$ cat src/rtl/soc_bus_sequencer.sv
// soc_bus_sequencer: slave-side OBI sequencer behind the RAM arbiter.
// Decodes addr[31:24] to a local region (RAM 0x00, flash 0x02, UART 0x0A)
// or an external region (0x0E I2C, 0x0F pinmux), runs the external
// handshake under a timeout, and returns error responses for unmapped
// or timed-out accesses.
//
// Ports:
//   clk_i, rst_ni                 clock, async active-low reset
//   req_i/addr_i/we_i/be_i/wdata_i   incoming bus request
//   gnt_o, rvalid_o, rdata_o, err_o  bus handshake and response
//   loc_sel_o, loc_strobe_o, loc_*   latched request + strobe to local slaves
//   ram/flash/uart_rdata_i        local read data (one-cycle sync read)
//   ext_req_o/ext_gnt_i/ext_rvalid_i/ext_rdata_i  external OBI port
//   err_cnt_o, err_addr_o         saturating error count, last error address
module soc_bus_sequencer #(
    parameter int unsigned TIMEOUT_CYCLES = 255,
    parameter logic [31:0] ERR_RDATA      = 32'hBAD0_BAD0
) (
    input  logic        clk_i,
    input  logic        rst_ni,
    input  logic        req_i,
    input  logic [31:0] addr_i,
    input  logic        we_i,
    input  logic [3:0]  be_i,
    input  logic [31:0] wdata_i,
    output logic        gnt_o,
    output logic        rvalid_o,
    output logic [31:0] rdata_o,
    output logic        err_o,
    output logic [2:0]  loc_sel_o,
    output logic        loc_strobe_o,
    output logic [31:0] loc_addr_o,
    output logic        loc_we_o,
    output logic [3:0]  loc_be_o,
    output logic [31:0] loc_wdata_o,
    input  logic [31:0] ram_rdata_i,
    input  logic [31:0] flash_rdata_i,
    input  logic [31:0] uart_rdata_i,
    output logic        ext_req_o,
    input  logic        ext_gnt_i,
    input  logic        ext_rvalid_i,
    input  logic [31:0] ext_rdata_i,
    output logic [7:0]  err_cnt_o,
    output logic [31:0] err_addr_o
);

    typedef enum logic [2:0] {
        S_IDLE,
        S_LGNT,
        S_EREQ,
        S_EGNT,
        S_EWAIT,
        S_RESP
    } state_e;

    localparam logic [7:0] TMO_LAST = 8'(TIMEOUT_CYCLES - 1);

    state_e      state_q;
    logic [7:0]  tmo_q;
    logic        stale_q;
    logic [7:0]  stale_cnt_q;
    logic [31:0] addr_q;
    logic        we_q;
    logic [3:0]  be_q;
    logic [31:0] wdata_q;
    logic [2:0]  sel_q;
    logic        ext_q;
    logic        gnt_q;
    logic        strobe_q;
    logic        rvalid_q;
    logic        err_q;
    logic        ext_req_q;
    logic [31:0] ext_rdata_q;
    logic [7:0]  err_cnt_q;
    logic [31:0] err_addr_q;

    logic [2:0]  req_sel;
    logic        req_ext;
    logic        accept;
    logic        tmo_hit;
    logic        err_evt;

    // Decode of the incoming address, used only to pick the next state
    // at accept time; later states use the latched copy.
    always_comb begin
        req_sel = 3'b000;
        req_ext = 1'b0;
        case (addr_i[31:24])
            8'h00:        req_sel = 3'b001;
            8'h02:        req_sel = 3'b010;
            8'h0A:        req_sel = 3'b100;
            8'h0E, 8'h0F: req_ext = 1'b1;
            default:      ;
        endcase
    end

    // External requests are held off while a late response is still owed.
    assign accept  = req_i && !(req_ext && stale_q);
    assign tmo_hit = (tmo_q == TMO_LAST);

    always_comb begin
        err_evt = 1'b0;
        case (state_q)
            S_LGNT:  err_evt = (sel_q == 3'b000);
            S_EREQ:  err_evt = !ext_gnt_i && tmo_hit;
            S_EWAIT: err_evt = !ext_rvalid_i && tmo_hit;
            default: err_evt = 1'b0;
        endcase
    end

    always_ff @(posedge clk_i or negedge rst_ni) begin
        if (!rst_ni) begin
            state_q     <= S_IDLE;
            tmo_q       <= '0;
            stale_q     <= 1'b0;
            stale_cnt_q <= '0;
            addr_q      <= '0;
            we_q        <= 1'b0;
            be_q        <= '0;
            wdata_q     <= '0;
            sel_q       <= '0;
            ext_q       <= 1'b0;
            gnt_q       <= 1'b0;
            strobe_q    <= 1'b0;
            rvalid_q    <= 1'b0;
            err_q       <= 1'b0;
            ext_req_q   <= 1'b0;
            ext_rdata_q <= '0;
            err_cnt_q   <= '0;
            err_addr_q  <= '0;
        end else begin
            gnt_q    <= 1'b0;
            strobe_q <= 1'b0;
            rvalid_q <= 1'b0;
            err_q    <= 1'b0;

            // Stale window: first external rvalid is swallowed, or the
            // window closes by itself after TIMEOUT_CYCLES cycles.
            if (stale_q) begin
                if (ext_rvalid_i || stale_cnt_q == TMO_LAST) begin
                    stale_q <= 1'b0;
                end else begin
                    stale_cnt_q <= stale_cnt_q + 8'd1;
                end
            end

            if (err_evt) begin
                err_q      <= 1'b1;
                err_addr_q <= addr_q;
                if (err_cnt_q != 8'hFF) begin
                    err_cnt_q <= err_cnt_q + 8'd1;
                end
            end

            case (state_q)
                S_IDLE, S_RESP: begin
                    if (accept) begin
                        addr_q  <= addr_i;
                        we_q    <= we_i;
                        be_q    <= be_i;
                        wdata_q <= wdata_i;
                        sel_q   <= req_sel;
                        ext_q   <= req_ext;
                        if (req_ext) begin
                            state_q   <= S_EREQ;
                            ext_req_q <= 1'b1;
                            tmo_q     <= '0;
                        end else begin
                            state_q  <= S_LGNT;
                            gnt_q    <= 1'b1;
                            strobe_q <= |req_sel;
                        end
                    end else begin
                        state_q <= S_IDLE;
                    end
                end
                S_LGNT: begin
                    state_q  <= S_RESP;
                    rvalid_q <= 1'b1;
                end
                S_EREQ: begin
                    if (ext_gnt_i) begin
                        state_q   <= S_EGNT;
                        ext_req_q <= 1'b0;
                        gnt_q     <= 1'b1;
                    end else if (tmo_hit) begin
                        state_q   <= S_RESP;
                        ext_req_q <= 1'b0;
                        rvalid_q  <= 1'b1;
                    end else begin
                        tmo_q <= tmo_q + 8'd1;
                    end
                end
                S_EGNT: begin
                    state_q <= S_EWAIT;
                    tmo_q   <= '0;
                end
                S_EWAIT: begin
                    if (ext_rvalid_i) begin
                        state_q     <= S_RESP;
                        ext_rdata_q <= ext_rdata_i;
                        rvalid_q    <= 1'b1;
                    end else if (tmo_hit) begin
                        state_q     <= S_RESP;
                        rvalid_q    <= 1'b1;
                        stale_q     <= 1'b1;
                        stale_cnt_q <= '0;
                    end else begin
                        tmo_q <= tmo_q + 8'd1;
                    end
                end
                default: state_q <= S_IDLE;
            endcase
        end
    end

    // Local read data is taken live from the slave during the response
    // cycle; the slave has had one cycle since the strobe.
    always_comb begin
        rdata_o = '0;
        if (rvalid_q) begin
            if (err_q) begin
                rdata_o = ERR_RDATA;
            end else if (ext_q) begin
                rdata_o = ext_rdata_q;
            end else begin
                unique case (1'b1)
                    sel_q[0]: rdata_o = ram_rdata_i;
                    sel_q[1]: rdata_o = flash_rdata_i;
                    sel_q[2]: rdata_o = uart_rdata_i;
                    default:  rdata_o = '0;
                endcase
            end
        end
    end

    assign gnt_o        = gnt_q;
    assign rvalid_o     = rvalid_q;
    assign err_o        = err_q;
    assign loc_sel_o    = sel_q;
    assign loc_strobe_o = strobe_q;
    assign loc_addr_o   = addr_q;
    assign loc_we_o     = we_q;
    assign loc_be_o     = be_q;
    assign loc_wdata_o  = wdata_q;
    assign ext_req_o    = ext_req_q;
    assign err_cnt_o    = err_cnt_q;
    assign err_addr_o   = err_addr_q;

endmodule

$ cat config.mk
export PLATFORM = ihp-sg13g2
export DESIGN_NAME = soc_bus_sequencer
export DESIGN_NICKNAME = d
export VERILOG_FILES = /design/src/rtl/soc_bus_sequencer.sv
export SDC_FILE = /design/constraint.sdc
export NUM_CORES = 1
export LEC_CHECK = 0
export BUFFER_PORTS_ARGS = -buffer_cell sg13g2_buf_2
export CAP_MARGIN = 20
export CORE_MARGIN = 30
export CORE_UTILIZATION = 25
export DETAILED_ROUTE_END_ITERATION = 8
export PLACE_DENSITY = 0.52
export SYNTH_ARGS = -nofsm -noshare
export SYNTH_HDL_FRONTEND = slang
export SYNTH_SLANG_ARGS = --single-unit
$ cat constraint.sdc
create_clock -name clk_i -period 1.65 [get_ports clk_i]
set_input_delay 0.165 -clock clk_i [delete_from_list [all_inputs] [get_ports clk_i]]
set_output_delay 0.165 -clock clk_i [all_outputs]
set_load 0.05 [all_outputs]
$ cat ihp-sg13g2_excerpts/config.mk
# From ihp-sg13g2/config.mk (excerpt)
# The design's config.mk overrides what is set with ?=.
export DONT_USE_CELLS += \
sg13g2_lgcp_1 \
sg13g2_sighold \
sg13g2_slgcp_1 \
sg13g2_dfrbp_2
export CORE_MARGIN ?= 17.5
export PLACE_DENSITY ?= 0.65
export MIN_ROUTING_LAYER    ?= Metal2
export MAX_ROUTING_LAYER    ?= Metal5
$ cat ihp-sg13g2_excerpts/tech.lef
# From ihp-sg13g2/lef/sg13g2_tech.lef (excerpt)
LAYER Metal2
  TYPE ROUTING ;
  DIRECTION VERTICAL ;
  PITCH 0.48 ;
  WIDTH 0.20 ;
END Metal2
LAYER Metal3
  TYPE ROUTING ;
  DIRECTION HORIZONTAL ;
  PITCH 0.42 ;
  WIDTH 0.20 ;
END Metal3
LAYER Metal4
  TYPE ROUTING ;
  DIRECTION VERTICAL ;
  PITCH 0.48 ;
  WIDTH 0.20 ;
END Metal4
LAYER Metal5
  TYPE ROUTING ;
  DIRECTION HORIZONTAL ;
  PITCH 0.42 ;
  WIDTH 0.20 ;
END Metal5
# From ihp-sg13g2/lef/sg13g2_stdcell.lef (excerpt)
SITE CoreSite
  CLASS CORE ;
  SIZE 0.48 BY 3.78 ;
END CoreSite
$ cat ihp-sg13g2_excerpts/setRC.tcl
# From ihp-sg13g2/setRC.tcl (excerpt)
# Resistance in kohm and capacitance in pF, per um of wire. Final timing uses extracted values instead.
set_layer_rc -layer Metal2 -resistance 2.53519E-03 -capacitance 1.69121E-04
set_layer_rc -layer Metal3 -resistance 1.54329E-03 -capacitance 1.82832E-04
set_layer_rc -layer Metal4 -resistance 6.31424E-04 -capacitance 1.66454E-04
set_layer_rc -layer Metal5 -resistance 6.84051E-04 -capacitance 8.57431E-05
set_wire_rc -signal -resistance 2.07259E-03 -capacitance 1.73072E-04
set_wire_rc -clock -resistance 2.48603E-03 -capacitance 1.44812E-04
$ cat ihp-sg13g2_excerpts/cells.lib
/* Excerpt of the cell library that the flow read, with its values unchanged. Cells: for some kinds
   of gate, the type with the most instances after synthesis of the first run. Some cells of the
   worst setup path after synthesis of the first run are included. Delay tables are given for some
   arcs of that path, cut to the rows and columns near its slews and loads. Everything else is left
   out. */
/* ihp-sg13g2/lib/sg13g2_stdcell_typ_1p20V_25C.lib */
library (sg13g2_stdcell_typ_1p20V_25C) {
  delay_model : table_lookup;
  capacitive_load_unit (1,pf);
  leakage_power_unit : "1pW";
  time_unit : "1ns";
  voltage_unit : "1V";
  nom_temperature : 25;
  nom_voltage : 1.2;
  operating_conditions (sg13g2_stdcell_typ_1p20V_25C) {
    process : 1;
    temperature : 25;
    voltage : 1.2;
  }
  lu_table_template (TIMING_DELAY_7x7ds1) {
    variable_1 : input_net_transition;
    variable_2 : total_output_net_capacitance;
  }
  cell (sg13g2_a21oi_1) {
    area : 9.072;
    cell_leakage_power : 114.477;
    pin (Y) {
      direction : "output";
      function : "!((A1*A2)+B1)";
      timing () {
        related_pin : "A2";
        timing_sense : negative_unate;
        timing_type : combinational;
        cell_rise (TIMING_DELAY_7x7ds1) {
          index_1 ("0.0186, 0.0966");
          index_2 ("0.001, 0.0234, 0.039");
          values ( \
            "0.0549455, 0.186451, 0.276798", \
            "0.0831245, 0.219637, 0.310125" \
          );
        }
      }
    }
    pin (A1) {
      direction : "input";
      capacitance : 0.00301392;
      rise_capacitance : 0.00298592;
      fall_capacitance : 0.00304192;
    }
    pin (A2) {
      direction : "input";
      capacitance : 0.00304949;
      rise_capacitance : 0.00309582;
      fall_capacitance : 0.00300316;
    }
    pin (B1) {
      direction : "input";
      capacitance : 0.00287829;
      rise_capacitance : 0.0029488;
      fall_capacitance : 0.00280779;
    }
  }
  cell (sg13g2_buf_1) {
    area : 7.2576;
    pin (X) {
      direction : "output";
      function : "A";
      timing () {
        related_pin : "A";
        timing_sense : positive_unate;
        timing_type : combinational;
        cell_rise (TIMING_DELAY_7x7ds1) {
          index_1 ("0.0186, 0.0966, 0.174, 0.3294");
          index_2 ("0.001, 0.0234, 0.039");
          values ( \
            "0.0497009, 0.115315, 0.158891", \
            "0.0829743, 0.149228, 0.192875", \
            "0.103788, 0.170779, 0.214343", \
            "0.132908, 0.202704, 0.246186" \
          );
        }
      }
    }
    pin (A) {
      direction : "input";
      capacitance : 0.00226339;
      rise_capacitance : 0.00229273;
      fall_capacitance : 0.00223405;
    }
  }
  cell (sg13g2_dfrbpq_1) {
    area : 48.9888;
    cell_leakage_power : 510.516;
    pin (Q) {
      direction : "output";
      function : "IQ";
      timing () {
        related_pin : "CLK";
        timing_sense : non_unate;
        timing_type : rising_edge;
        cell_rise (TIMING_DELAY_7x7ds1) {
          index_1 ("0.0186, 0.0966");
          index_2 ("0.039, 0.0648, 0.108");
          values ( \
            "0.264872, 0.336742, 0.456284", \
            "0.303134, 0.374646, 0.494267" \
          );
        }
      }
    }
    pin (CLK) {
      direction : "input";
      capacitance : 0.00276968;
      rise_capacitance : 0.00296935;
      fall_capacitance : 0.00253673;
    }
    pin (D) {
      direction : "input";
      capacitance : 0.00141962;
      rise_capacitance : 0.00140953;
      fall_capacitance : 0.00142972;
    }
    pin (RESET_B) {
      direction : "input";
      capacitance : 0.00508666;
      rise_capacitance : 0.00509659;
      fall_capacitance : 0.00507838;
    }
    ff (IQ,IQN) {
      clear : "RESET_B'";
      clocked_on : "CLK";
      next_state : "D";
    }
  }
  cell (sg13g2_mux2_1) {
    area : 18.144;
    cell_leakage_power : 246.339;
    pin (X) {
      direction : "output";
      function : "(!S*A0)+(S*A1)";
    }
    pin (A0) {
      direction : "input";
      capacitance : 0.00278055;
      rise_capacitance : 0.00282301;
      fall_capacitance : 0.00273808;
    }
    pin (A1) {
      direction : "input";
      capacitance : 0.00288461;
      rise_capacitance : 0.0029269;
      fall_capacitance : 0.00284232;
    }
    pin (S) {
      direction : "input";
      capacitance : 0.00505031;
      rise_capacitance : 0.00509659;
      fall_capacitance : 0.00500403;
    }
  }
  cell (sg13g2_nand2_1) {
    area : 7.2576;
    cell_leakage_power : 81.2456;
    pin (Y) {
      direction : "output";
      function : "!(A*B)";
    }
    pin (A) {
      direction : "input";
      capacitance : 0.00288593;
      rise_capacitance : 0.00292764;
      fall_capacitance : 0.00284422;
    }
    pin (B) {
      direction : "input";
      capacitance : 0.00297812;
      rise_capacitance : 0.00309603;
      fall_capacitance : 0.0028602;
    }
  }
  cell (sg13g2_nor2_1) {
    area : 7.2576;
    cell_leakage_power : 82.9235;
    pin (Y) {
      direction : "output";
      function : "!(A+B)";
      timing () {
        related_pin : "B";
        timing_sense : negative_unate;
        timing_type : combinational;
        cell_rise (TIMING_DELAY_7x7ds1) {
          index_1 ("0.0186, 0.0966, 0.174");
          index_2 ("0.0234, 0.039, 0.0648");
          values ( \
            "0.167884, 0.257977, 0.406183", \
            "0.203188, 0.293381, 0.442158", \
            "0.236449, 0.327929, 0.476635" \
          );
        }
      }
    }
    pin (A) {
      direction : "input";
      capacitance : 0.00304068;
      rise_capacitance : 0.00301218;
      fall_capacitance : 0.00306918;
    }
    pin (B) {
      direction : "input";
      capacitance : 0.00291906;
      rise_capacitance : 0.00299277;
      fall_capacitance : 0.00284534;
    }
  }
}
# The excerpt's cells in the synthesized netlist of the first run
[synth_cell_usage]
columns = ["cell", "count", "area_um2"]
rows = [
  ["dfrbpq_1", 170, 8328.1],
  ["mux2_1", 139, 2522.0],
  ["a21oi_1", 68, 616.9],
  ["nand2_1", 50, 362.9],
  ["nor2_1", 33, 239.5],
  ["buf_1", 30, 217.7],
  ["other types (28)", 236, 2466.2],
  ["total", 726, 14753.3],
]

# Worst setup path after synthesis of the first run, arc by arc
# Ideal clock, no wire load.
[synth_path_start]
kind = "flip-flop to output port"
launch_clock_arrival_ns = 0.0000
[synth_arcs]
columns = ["cell", "pins", "edges", "in_slew_ns", "fanout", "load_pF", "arc_delay_ns", "out_arrival_ns"]
rows = [
  ["dfrbpq_1", "CLK->Q", "rise->rise", 0.0000, 2, 0.0523, 0.2928, 0.2928],
  ["buf_1", "A->X", "rise->rise", 0.2189, 7, 0.0191, 0.1670, 0.4598],
  ["buf_1", "A->X", "rise->rise", 0.0895, 10, 0.0308, 0.1668, 0.6267],
  ["a22oi_1", "A1->Y", "rise->fall", 0.1338, 1, 0.0030, 0.0961, 0.7228],
  ["a21oi_1", "A2->Y", "fall->rise", 0.0667, 1, 0.0030, 0.0840, 0.8068],
  ["a21oi_1", "B1->Y", "rise->fall", 0.0646, 1, 0.0028, 0.0406, 0.8474],
  ["nor2_1", "B->Y", "fall->rise", 0.0568, 1, 0.0500, 0.3386, 1.1860],
]
[synth_capture]
arrival_ns = 1.1860
t_required_ns = 1.4850
slack_ns = 0.2990

==> reports/results.tsv, run 1 <==
stage	metric	value	unit
outcome	outcome	complete, but fails checks	
outcome	violated checks	fanout limit	
floorplan	Initial Utilization	0.2516	
logic_synthesis	largest area contributor in the netlist	dfrbpq_1	
drt	iteration count of the initial detailed-routing pass	4	
cts	number of sinks driven by the clock tree	170	
power	Combinational Power Share	0.377	
worst_hold_path	path class of the lowest-slack min-delay path	primary input to flip-flop	
drt	final antenna-violating net count	0	
timing	total negative slack	0	ns
worst_setup_path	cell with the largest stage delay on the worst path	dlygate4sd3_1	
timing	fraction of the cycle the final worst path needs	0.9212	
worst_setup_path	Crit Path Max Fanout	6	
drt	Metal4 layer wire length in the routed design	312	um
cts	H-tree level count	5	
worst_setup_path	sort of element at the start of the critical path	primary input	
drt	total wire length	45060	um
worst_setup_path	critical register-to-register path endpoint	loc_addr_o[31]$_DFFE_PN0P_	
power	relative contribution of sequential cells to total power	0.422	
cts	insertion delay to the later sink of the worst-skew pair	0.38	ns
floorplan	area enclosed by the die boundary	0.09177	mm2
worst_setup_path	endpoint required time on the critical path	1.90	ns
timing	final slew viol count	0	
power	switching power as a share of total power	0.3333	
drt	Metal3 routed wirelength	22310	um
power	power density relative to cell area	995.4	mW/mm2
power	part of the total power dissipated in the clock network	0.201	
logic_synthesis	register area share after synthesis	0.5645	
logic_synthesis	number of warnings printed during yosys synthesis	1	
global_route	maximum number of pins on one net before global-route repair	17	
layout	FF/Latch Area	0.008335	mm2
logic_synthesis	post-synth net total	928	
timing	count of final hold-check violations	0	
worst_setup_path	Setup crit end kind	flip-flop	
floorplan	Die H	302.9	um
timing	Worst Tran Pin Value	0.3604	ns
place	weighted congestion at the end of routability-driven global placement	0.6197	
layout	synth-to-layout area growth	45.12	%
layout	share of cells above drive strength 1	0.3416	
worst_setup_path	endpoint of the worst setup timing path	tmo_q[7]$_DFFE_PN0P_	
floorplan	num ports	351	
worst_setup_path	CP cell instances	dlygate4sd3_1 > buf_2 > or4_1 > nor3_2 > a21oi_1 > nor4_1 > mux2_1	
drt	Remaining DRCs	0	
worst_setup_path	Critical Path Start	addr_i[28]	
floorplan	number of tap cells inserted	0	
layout	fillcell total	3673	
logic_synthesis	Seq cells post-synth	170	
cts	CTS buffer count	49	
cts	Root Driver	buf_8	
drt	violation count after the first detailed-route iteration	291	
layout	total number of nets in the final design	1479	
timing	Achievable Freq	0.6579	GHz
global_route	initial antenna violation count	0	
cts	Bufs on Longest Clock Path	3	
global_route	number of global-route vias before repair	8282	
timing	max_slew headroom	0.8563	
global_route	wire length of the first global-routing pass	65250	um
floorplan	Horiz. Die Dim	302.9	um
power	internal power of the cells	14.21	mW
place	Detail Placement HPWL	36950	um
global_route	GRT Residual Overflow	0	
layout	antenna diode count	0	
power	Leakage Power	2499	nW
worst_setup_path	Arr. time, crit path	1.77	ns
layout	total area of multi-input combinational cells	0.005764	mm2
logic_synthesis	Avg Cell Area, Syn	20.32	um2
drt	sum of routed wire segments on Metal2	22430	um
timing	max-fanout violation count	1	
floorplan	standard-cell rows	64	
drt	via count	7171	
timing	RSZ-0062 raised after global routing	false	
flow_run	max-cap check violation count	0	
timing	Finish-stage setup viols	0	
timing	min cycle time layout	1.520	ns
floorplan	placeable core region	0.05864	mm2
drt	routed wirelength normalized by instance count	35.07	um
worst_setup_path	origin of the critical flop-to-flop path	state_q[1]$_DFF_PN0_	
drt	number of vias per cell	5.581	
cts	clock-pin slew on the worst setup and hold paths	0.03	ns
logic_synthesis	Synth top area share	0.5645	
layout	fin util	0.3651	
global_route	GRT Total Usage	0.06368	
worst_setup_path	category of the most critical setup path	primary input to flip-flop	
place	input/output buffers	350	
logic_synthesis	gate count of the mapped netlist	726	
logic_synthesis	summed instance area of the synthesized netlist	0.01475	mm2
cts	CTS tree	built	
logic_synthesis	top cells by area, synth	dfrbpq_1, mux2_1, a21oi_1	
worst_setup_path	R2R Setup Slk	0.15	ns
logic_synthesis	unique cell type count in the Yosys netlist	34	
power	switching power summed over all nets	7.104	mW
timing	Worst Clk Skew	0.01575	ns
worst_setup_path	highest cell delay on the worst timing path	0.38	ns
worst_setup_path	reg2reg path depth	8	
power	maximum resistive drop on vdd	5.614	mV
-- power by group through the flow --
stage	Clock, mW	Sequential, mW	Combinational [mW]
after detailed placement	0	9.05	7.95
after CTS	4.38	9.04	8.09
after floorplan	0	11.0	3.51
final	4.28	9.00	8.03
after global routing	4.56	9.18	8.53
after global placement	0	9.06	7.91
-- flip-flops by register name, indices dropped and copies added (netlist names) --
register and cells:
loc_we_o 1, loc_strobe_o 1, loc_sel_o 3, ext_rdata_q 32, tmo_q 8, loc_wdata_o 32
rvalid_o 1, ext_q 1, gnt_o 1, state_q 3, stale_cnt_q 8, ext_req_o 1
loc_addr_o 32, err_o 1, err_cnt_o 8, err_addr_o 32, stale_q 1, loc_be_o 4
-- cells by family (layout without fill, tap and decap cells) --
group	after synthesis	in the layout	synth area share
and+or+nand+nor	205	205	0.1219
DFF	170	170	0.5645
muxes	142	142	0.1750
AOI/OAI and AO/OA	129	129	0.08489
buffers and inverters	72	631	0.04587
xor gates and xnor gates	8	8	0.007871
-- critical path: cells and delay by family --
kind / cells / cell delay (ns)
AND/OR/NAND/NOR: 3 / 0.69
multiplexers: 1 / 0.20
buffers and inverters: 2 / 0.47
AO/OA/AOI/OAI: 1 / 0.23
-- layout by cell type, fill, tap and decap left out, drive strengths merged --
master         n
buf          503
dfrbpq       170
mux2         142
dlygate4sd3   98
a21oi         68
nand2         52
a22oi         37
nor2          34
inv           30
nor2b         25
nand3         24
nand2b        21
o21ai         20
and2          13
nor3          12
xor2           6
nand3b         5
nor4           5
and4           3
a21o           3
nand4          3
or3            3
and3           3
xnor2          2
or4            1
or2            1
a221oi         1
-- metal layers --
layer,vias to the layer above,global-route usage,share of wire
Metal2,3309,0.1427,0.50
Metal3,60,0.1141,0.50
Metal1,3800,-,-
Metal4,2,0.0003226,0.0069
Metal5,-,0,0.000067
-- synth_stat cells, drive strengths merged --
cell	number
nand3b	5
o21ai	20
nand2	52
or3	3
or2	1
buf	52
mux2	142
nor3	12
a221oi	1
a21o	3
nand3	24
xnor2	2
xor2	6
nor2	34
a22oi	37
inv	20
dfrbpq	170
and2	13
nor4	5
nand2b	21
and4	3
or4	1
nor2b	25
a21oi	68
nand4	3
and3	3
-- cell type report --
type | count | share of cell area
sequential | 170 | 0.3893
timing repair buffer | 552 | 0.2635
clock buffer | 49 | 0.07025
clock inverter | 10 | 0.002542
multi-input combinational | 484 | 0.2692
inverter | 20 | 0.005169
-- stage by stage --
stage               instance area, um2  std cells  power, mW  hold WS (ns)  setup slack (ns)
detailed placement               18180       1126      17.00        0.3080          0.009512
CTS                              21320       1281      21.50     0.0009153           0.01554
floorplan                        14750        726      14.47        0.2620            0.2990
finish                           21410       1285      21.31       0.01890            0.1301
global route                     21410       1285      22.27      0.004824         0.0006767
global placement                 18170       1125      16.96        0.3038            0.1506
-- what timing repair did --
action,CTS,global route
hold buffers,96,2
endpoints found under the setup margin,25,39
pin swaps,0,1
hold endpoints to repair,96,2
setup buffers,0,2
resized for setup,8,14
-- worst min path at each step --
stage | startpoint | slack, ns | depth (start not counted) | end
after floorplan | rst_ni | 0.26 | 0 | err_addr_o[0]$_DFFE_PN0P_
after global placement | ext_req_o$_DFFE_PN0P_ | 0.30 | 2 | ext_req_o$_DFFE_PN0P_
after detailed placement | ext_req_o$_DFFE_PN0P_ | 0.31 | 2 | ext_req_o$_DFFE_PN0P_
after CTS | addr_i[30] | 0.0009 | 2 | loc_addr_o[30]$_DFFE_PN0P_
after global routing | addr_i[27] | 0.005 | 2 | loc_addr_o[27]$_DFFE_PN0P_
final | addr_i[26] | 0.02 | 2 | loc_addr_o[26]$_DFFE_PN0P_
No activity file was read; power rests on OpenSTA's default activity.
==> run 2: changes to the inputs <==
--- a/config.mk
+++ b/config.mk
@@ -7,10 +7,12 @@
 export LEC_CHECK = 0
 export BUFFER_PORTS_ARGS = -buffer_cell sg13g2_buf_2
 export CAP_MARGIN = 20
+export CELL_PAD_IN_SITES_DETAIL_PLACEMENT = 1
+export CELL_PAD_IN_SITES_GLOBAL_PLACEMENT = 1
 export CORE_MARGIN = 30
 export CORE_UTILIZATION = 25
 export DETAILED_ROUTE_END_ITERATION = 8
-export PLACE_DENSITY = 0.52
+export PLACE_DENSITY = 0.61
 export SYNTH_ARGS = -nofsm -noshare
 export SYNTH_HDL_FRONTEND = slang
 export SYNTH_SLANG_ARGS = --single-unit
==> run 2 against run 1 <==
The flow still finishes with violations (fanout limit). Power grew 0.85%. Routed wire length rose by 8.3%. Die area unchanged. Design area is 0.64% higher. Worst setup slack worse by 0.0090 ns. Largest cell class unchanged. Largest power group unchanged.
==> reports/results.tsv, run 2 (synthesized netlist as in run 1, its figures left out) <==
stage	metric	value	unit	change
timing	RSZ-0062 raised after global routing	false		unchanged
timing	fraction of the cycle the final worst path needs	0.9266		was 0.9212
drt	Metal4 layer wire length in the routed design	640	um	was 312 um
worst_setup_path	cell with the largest stage delay on the worst path	dfrbpq_2		was dlygate4sd3_1
layout	synth-to-layout area growth	46.05	%	was 45.12%
global_route	initial antenna violation count	0		unchanged
global_route	wire length of the first global-routing pass	69700	um	was 65,250 um
worst_setup_path	Arr. time, crit path	1.36	ns	was 1.77 ns
place	Detail Placement HPWL	38730	um	was 36,950 um
worst_setup_path	reg2reg path depth	8		unchanged
place	Placed Area	0.01829	mm2	was 0.01818 mm2
cts	H-tree level count	5		unchanged
cts	CTS buffer count	49		unchanged
timing	max-fanout violation count	1		unchanged
flow_run	max-cap check violation count	0		unchanged
drt	sum of routed wire segments on Metal2	24210	um	was 22,430 um
global_route	GRT Total Usage	0.06824		was 0.06368
timing	Worst Tran Pin Value	0.2887	ns	was 0.3604 ns
layout	leading cell types in the layout, fill and taps excluded	buf_2, dfrbpq_1, mux2_1, dlygate4sd3_1, buf_1		unchanged
timing	max_slew headroom	0.8849		was 0.8563
timing	Finish-stage setup viols	0		unchanged
timing	hold_ws	0.03580	ns	was 0.01890 ns
global_route	maximum number of pins on one net before global-route repair	17		unchanged
worst_setup_path	category of the most critical setup path	flip-flop to output port		was primary input to flip-flop
place	input/output buffers	350		unchanged
drt	iteration count of the initial detailed-routing pass	4		unchanged
cts	Root Driver	buf_8		unchanged
drt	violation count after the first detailed-route iteration	302		was 291
worst_setup_path	library cell appearing most often on the critical path	buf_2		
floorplan	area enclosed by the die boundary	0.09177	mm2	unchanged
worst_setup_path	critical register-to-register path endpoint	ext_rdata_q[12]$_DFFE_PN0P_		was loc_addr_o[31]$_DFFE_PN0P_
worst_setup_path	CP cell instances	buf_4 > buf_2 > a22oi_1 > nand3_1 > a21oi_1 > nor2b_1 > buf_2		was dlygate4sd3_1 > buf_2 > or4_1 > nor3_2 > a21oi_1 > nor4_1 > mux2_1
cts	insertion delay to the later sink of the worst-skew pair	0.37	ns	was 0.38 ns
floorplan	standard-cell rows	64		unchanged
drt	total wire length	48800	um	was 45,060 um
drt	Remaining DRCs	0		unchanged
layout	cell area after layout	0.02155	mm2	was 0.02141 mm2
floorplan	Initial Utilization	0.2516		unchanged
outcome	violated checks	fanout limit		unchanged
power	maximum resistive drop on vdd	22.61	mV	was 5.614 mV
worst_setup_path	R2R Setup Slk	0.13	ns	was 0.15 ns
global_route	GRT Residual Overflow	0		unchanged
power	power density relative to cell area	997.4	mW/mm2	was 995.4 mW/mm2
cts	number of sinks driven by the clock tree	170		unchanged
cts	clock-pin slew on the worst setup and hold paths	0.03	ns	about the same
timing	count of final hold-check violations	0		unchanged
floorplan	Horiz. Die Dim	302.9	um	unchanged
drt	Metal3 routed wirelength	23950	um	was 22,310 um
drt	via count	7479		was 7,171
layout	most common cell after layout, fill and taps aside	buf_2		unchanged
worst_setup_path	Setup crit end kind	output port		was flip-flop
worst_setup_path	Crit Path Max Fanout	8		was 6
timing	Worst Clk Skew	0.009780	ns	was 0.01575 ns
floorplan	placeable core region	0.05864	mm2	unchanged
drt	routed wirelength normalized by instance count	37.89	um	was 35.07 um
timing	Achievable Freq	0.6540	GHz	was 0.6579 GHz
cts	CTS tree	built		unchanged
power	Final Total Pwr	21.49	mW	was 21.31 mW
worst_hold_path	path class of the lowest-slack min-delay path	primary input to async pin		was primary input to flip-flop
drt	number of vias per cell	5.807		was 5.581
layout	share of cells above drive strength 1	0.3470		was 0.3416
worst_setup_path	highest cell delay on the worst timing path	0.25	ns	was 0.38 ns
worst_setup_path	origin of the critical flop-to-flop path	state_q[1]$_DFF_PN0_		unchanged
power	Leakage Power	2386	nW	was 2499 nW
floorplan	number of tap cells inserted	0		unchanged
timing	min cycle time layout	1.529	ns	was 1.520 ns
floorplan	num ports	351		unchanged
outcome	outcome	complete, but fails checks		unchanged
worst_setup_path	sort of element at the start of the critical path	flip-flop		was primary input
floorplan	Die H	302.9	um	unchanged
worst_setup_path	endpoint required time on the critical path	1.48	ns	was 1.90 ns
layout	total number of nets in the final design	1482		was 1,479
cts	Bufs on Longest Clock Path	3		unchanged
layout	antenna diode count	0		unchanged
timing	final slew viol count	0		unchanged
place	weighted congestion at the end of routability-driven global placement	0.6225		was 0.6197
global_route	number of global-route vias before repair	8407		was 8,282
drt	final antenna-violating net count	0		unchanged
run 2: stage by stage:
| step | utilization | TNS, ns | std cells | setup slack (ns) |
|---|---|---|---|---|
| 6_report | 0.3675 | 0 | 1288 | 0.1211 |
| 5_1_grt | 0.3675 | 0 | 1288 | 0.00009748 |
| 4_1_cts | 0.3664 | -0.001562 | 1286 | -0.001562 |
| 3_5_place_dp | 0.3119 | 0 | 1128 | 0.01113 |
| 3_3_place_gp | 0.3118 | 0 | 1127 | 0.1887 |
| 2_1_floorplan | - | 0 | 726 | 0.2990 |
run 2: critical path: cells and delay by family, from the launching register on:
family                 cells  cell delay, ns
buffers and inverters      3            0.44
flip-flops                 1            0.25
AO/OA/AOI/OAI              2            0.17
AND/OR/NAND/NOR            2            0.14
run 2: how the worst max path moves through the flow:
stage,end,startpoint,depth (start not counted)
2_1_floorplan,rdata_o[21],loc_sel_o[0]$_DFFE_PN0P_,6
3_3_place_gp,tmo_q[3]$_DFFE_PN0P_,addr_i[30],7
3_5_place_dp,ext_rdata_q[30]$_DFFE_PN0P_,state_q[1]$_DFF_PN0_,8
4_1_cts,rdata_o[24],loc_sel_o[0]$_DFFE_PN0P_,7
5_1_grt,rdata_o[2],ext_q$_DFFE_PN0P_,7
6_report,rdata_o[23],loc_sel_o[2]$_DFFE_PN0P_,7
run 2: metal layers:
layer | global-route usage | vias up | part of all wire
Metal1 | - | 3807 | -
Metal2 | 0.1553 | 3583 | 0.50
Metal3 | 0.1199 | 89 | 0.49
Metal4 | 0.0009677 | 0 | 0.013
Metal5 | 0 | - | 0
run 2: cell type report:
class | count | area, um2
fill | 4031 | 37090
sequential | 170 | 8335
timing repair buffer | 555 | 5792
multi-input combinational | 484 | 5755
clock buffer | 49 | 1504
inverter | 20 | 108.9
clock inverter | 10 | 54.43
run 2: report_power, final:
part	internal [mW]	total, mW	switching, mW
clock	2.89	4.33	1.44
combinational	3.17	8.15	4.98
sequential	8.17	9.01	0.845
run 2: repair_timing:
item,in CTS,in global routing
hold endpoints to repair,99,0
hold buffers,99,0
setup buffers,0,2
resized for setup,9,14
setup endpoints to repair,26,42
==> run 3: changes to the inputs <==
==> constraint.sdc (replaced) <==
create_clock -name clk_i -period 1.65 [get_ports clk_i]
set_input_delay 0.165 -clock clk_i [delete_from_list [all_inputs] [get_ports clk_i]]
set_output_delay 0.165 -clock clk_i [all_outputs]
set_load 0.005 [all_outputs]
==> run 3 against run 2 <==
The run still ends with fanout limit unresolved. Critical path depth increased by 1. Global-route usage is 0.093 points lower. Cell count fell by 0.93%. Highest routed layer unchanged.
==> reports/results.tsv, run 3 (synthesized netlist as in run 1, its figures left out) <==
stage	metric	value	unit	change
outcome	outcome	complete, but fails checks		unchanged
outcome	violated checks	fanout limit		unchanged
timing	Achievable Freq	0.6471	GHz	was 0.6540 GHz
worst_setup_path	Crit Path Max Fanout	8		unchanged
cts	Bufs on Longest Clock Path	3		unchanged
cts	Root Driver	buf_8		unchanged
worst_setup_path	crit-path leading delay family	buffers and inverters		unchanged
floorplan	placeable core region	0.05864	mm2	unchanged
layout	FF/Latch Area	0.008334	mm2	was 0.008335 mm2
global_route	wire length of the first global-routing pass	68740	um	was 69,700 um
worst_setup_path	critical register-to-register path endpoint	err_addr_o[1]$_DFFE_PN0P_		was ext_rdata_q[12]$_DFFE_PN0P_
worst_hold_path	path class of the lowest-slack min-delay path	primary input to flip-flop		was primary input to async pin
timing	fraction of the cycle the final worst path needs	0.9366		was 0.9266
floorplan	standard-cell rows	64		unchanged
worst_setup_path	origin of the critical flop-to-flop path	tmo_q[2]$_DFFE_PN0P_		was state_q[1]$_DFF_PN0_
flow_run	max-cap check violation count	0		unchanged
drt	Remaining DRCs	0		unchanged
layout	share of cells above drive strength 1	0.3448		was 0.3470
floorplan	area enclosed by the die boundary	0.09177	mm2	unchanged
timing	max-fanout violation count	1		unchanged
layout	most common cell after layout, fill and taps aside	buf_2		unchanged
layout	total area of multi-input combinational cells	0.005761	mm2	was 0.005755 mm2
worst_setup_path	category of the most critical setup path	flip-flop to output port		unchanged
place	placement-stage worst setup slack	0.1345	ns	was 0.01113 ns
drt	iteration count of the initial detailed-routing pass	4		unchanged
global_route	GRT Residual Overflow	0		unchanged
cts	clock-pin slew on the worst setup and hold paths	0.03	ns	about the same
layout	fillcell total	4027		was 4,031
layout	total number of nets in the final design	1470		was 1,482
cts	CTS tree	built		unchanged
global_route	most congested layer reported by global routing	Metal2		unchanged
worst_setup_path	reg2reg path depth	6		was 8
floorplan	num ports	351		unchanged
worst_setup_path	Arr. time, crit path	1.38	ns	was 1.36 ns
worst_setup_path	library cell appearing most often on the critical path	buf_2		unchanged
floorplan	Die H	302.9	um	unchanged
floorplan	Horiz. Die Dim	302.9	um	unchanged
place	Detail Placement HPWL	38780	um	was 38,730 um
drt	via count	7349		was 7,479
timing	max_slew headroom	0.8651		was 0.8849
worst_setup_path	CP cell instances	buf_8 > buf_2 > buf_4 > a22oi_1 > nand3_1 > a21oi_1 > nor2b_1 > buf_2		was buf_4 > buf_2 > a22oi_1 > nand3_1 > a21oi_1 > nor2b_1 > buf_2
timing	total negative slack	0	ns	unchanged
cts	number of sinks driven by the clock tree	170		unchanged
timing	hold_ws	0.03236	ns	was 0.03580 ns
global_route	initial antenna violation count	0		unchanged
worst_setup_path	Stages on worst setup path	8		was 7
drt	total wire length	48580	um	was 48,800 um
layout	synth-to-layout area growth	44.84	%	was 46.05%
layout	antenna diode count	0		unchanged
worst_setup_path	R2R Setup Slk	0.18	ns	was 0.13 ns
drt	final antenna-violating net count	0		unchanged
drt	number of vias per cell	5.759		was 5.807
timing	Finish-stage setup viols	0		unchanged
drt	violation count after the first detailed-route iteration	229		was 302
power	maximum resistive drop on vdd	6.908	mV	was 22.61 mV
place	weighted congestion at the end of routability-driven global placement	0.6222		was 0.6225
cts	insertion delay to the later sink of the worst-skew pair	0.37	ns	about the same
timing	Worst Tran Pin Value	0.3382	ns	was 0.2887 ns
worst_setup_path	highest cell delay on the worst timing path	0.24	ns	was 0.25 ns
timing	final worst slack	0.1046	ns	was 0.1211 ns
global_route	Metal4 demand-to-capacity share in global routing	0.001152		was 0.0009677
worst_setup_path	Critical Path Start	loc_sel_o[2]$_DFFE_PN0P_		unchanged
timing	final slew viol count	0		unchanged
global_route	number of global-route vias before repair	8359		was 8,407
worst_setup_path	Setup crit end kind	output port		unchanged
global_route	GR Layer Usage Metal2	0.1501		was 0.1553
worst_setup_path	endpoint required time on the critical path	1.48	ns	about the same
global_route	Global Route Metal3 Usage	0.1206		was 0.1199
timing	count of final hold-check violations	0		unchanged
timing	Worst Clk Skew	0.007160	ns	was 0.009780 ns
power	Leakage Power	2394	nW	was 2386 nW
cts	CTS buffer count	49		unchanged
power	power density relative to cell area	874.0	mW/mm2	was 997.4 mW/mm2
floorplan	Initial Utilization	0.2516		unchanged
global_route	GRT Total Usage	0.06731		was 0.06824
timing	min cycle time layout	1.545	ns	was 1.529 ns
place	input/output buffers	350		unchanged
worst_setup_path	cell with the largest stage delay on the worst path	dfrbpq_2		unchanged
floorplan	number of tap cells inserted	0		unchanged
cts	H-tree level count	5		unchanged
worst_setup_path	sort of element at the start of the critical path	flip-flop		unchanged
worst_setup_path	worst path buffer plus inverter count	4		was 3
global_route	maximum number of pins on one net before global-route repair	17		unchanged
timing	RSZ-0062 raised after global routing	false		unchanged
layout	leading cell types in the layout, fill and taps excluded	buf_2, dfrbpq_1, mux2_1, dlygate4sd3_1, a21oi_1		was buf_2, dfrbpq_1, mux2_1, dlygate4sd3_1, buf_1
drt	routed wirelength normalized by instance count	38.07	um	was 37.89 um
worst_setup_path	endpoint of the worst setup timing path	rdata_o[6]		was rdata_o[23]
run 3: cell types whose count changed in the layout (fill, tap and decap cells not counted), sizes merged:
cell | previous run | this run
buf | 505 | 493
run 3: worst min-delay path by stage:
stage                                from                    endpoint  slack [ns]  cells past startpoint
3_3_place_gp   ext_rdata_q[9]$_DFFE_PN0P_  ext_rdata_q[9]$_DFFE_PN0P_        0.31                      1
3_5_place_dp   loc_wdata_o[9]$_DFFE_PN0P_  loc_wdata_o[9]$_DFFE_PN0P_        0.31                      1
2_1_floorplan                      rst_ni   err_addr_o[0]$_DFFE_PN0P_        0.26                      0
5_1_grt                        addr_i[25]  loc_addr_o[25]$_DFFE_PN0P_       0.007                      2
6_report                       addr_i[25]  loc_addr_o[25]$_DFFE_PN0P_        0.03                      2
4_1_cts                        addr_i[26]  loc_addr_o[26]$_DFFE_PN0P_       0.001                      2
run 3: metal layers:
metal | up-vias | part of all wire | wire length, um
Metal1 | 3779 | - | -
Metal2 | 3525 | 0.49 | 23980
Metal3 | 45 | 0.50 | 24210
Metal4 | 0 | 0.0079 | 383
Metal5 | - | 0 | 0
run 3: metrics by stage:
stage	cells	power, mW	instance area, um2	util
final	1276	18.68	21370	0.3644
after global routing	1276	19.60	21370	0.3644
after CTS	1274	18.83	21290	0.3631
after detailed placement	1117	14.30	18120	0.3091
after global placement	1117	14.22	18120	0.3091
after floorplan	726	11.79	14750	-
run 3: report_power, final:
part | total (mW) | switching (mW) | internal [mW]
Sequential | 9.02 | 0.847 | 8.17
Clock | 4.31 | 1.41 | 2.89
Combinational | 5.36 | 2.31 | 3.05
run 3: what timing repair did:
item / 4_1_cts / 5_1_grt
endpoints found under the hold margin: 98 / 1
setup buffers: 0 / 1
cloned: 0 / 0
setup endpoints to repair: 23 / 23
resized for setup: 6 / 12
hold buffers: 98 / 1
pin swaps: 0 / 6
run 3: area by class of cell:
cell class,instances,area share
multi-input combinational,484,0.2696
sequential,170,0.3900
clock buffer,49,0.07039
clock inverter,10,0.002547
inverter,20,0.005094
timing repair buffer,543,0.2624
run 3: worst reg2reg max path, stage by stage (launching register included):
cell	delay (ns)
dfrbpq_1	0.20
and4_1	0.23
nand4_1	0.15
or3_1	0.24
nand2_2	0.14
buf_2	0.19
mux2_2	0.20
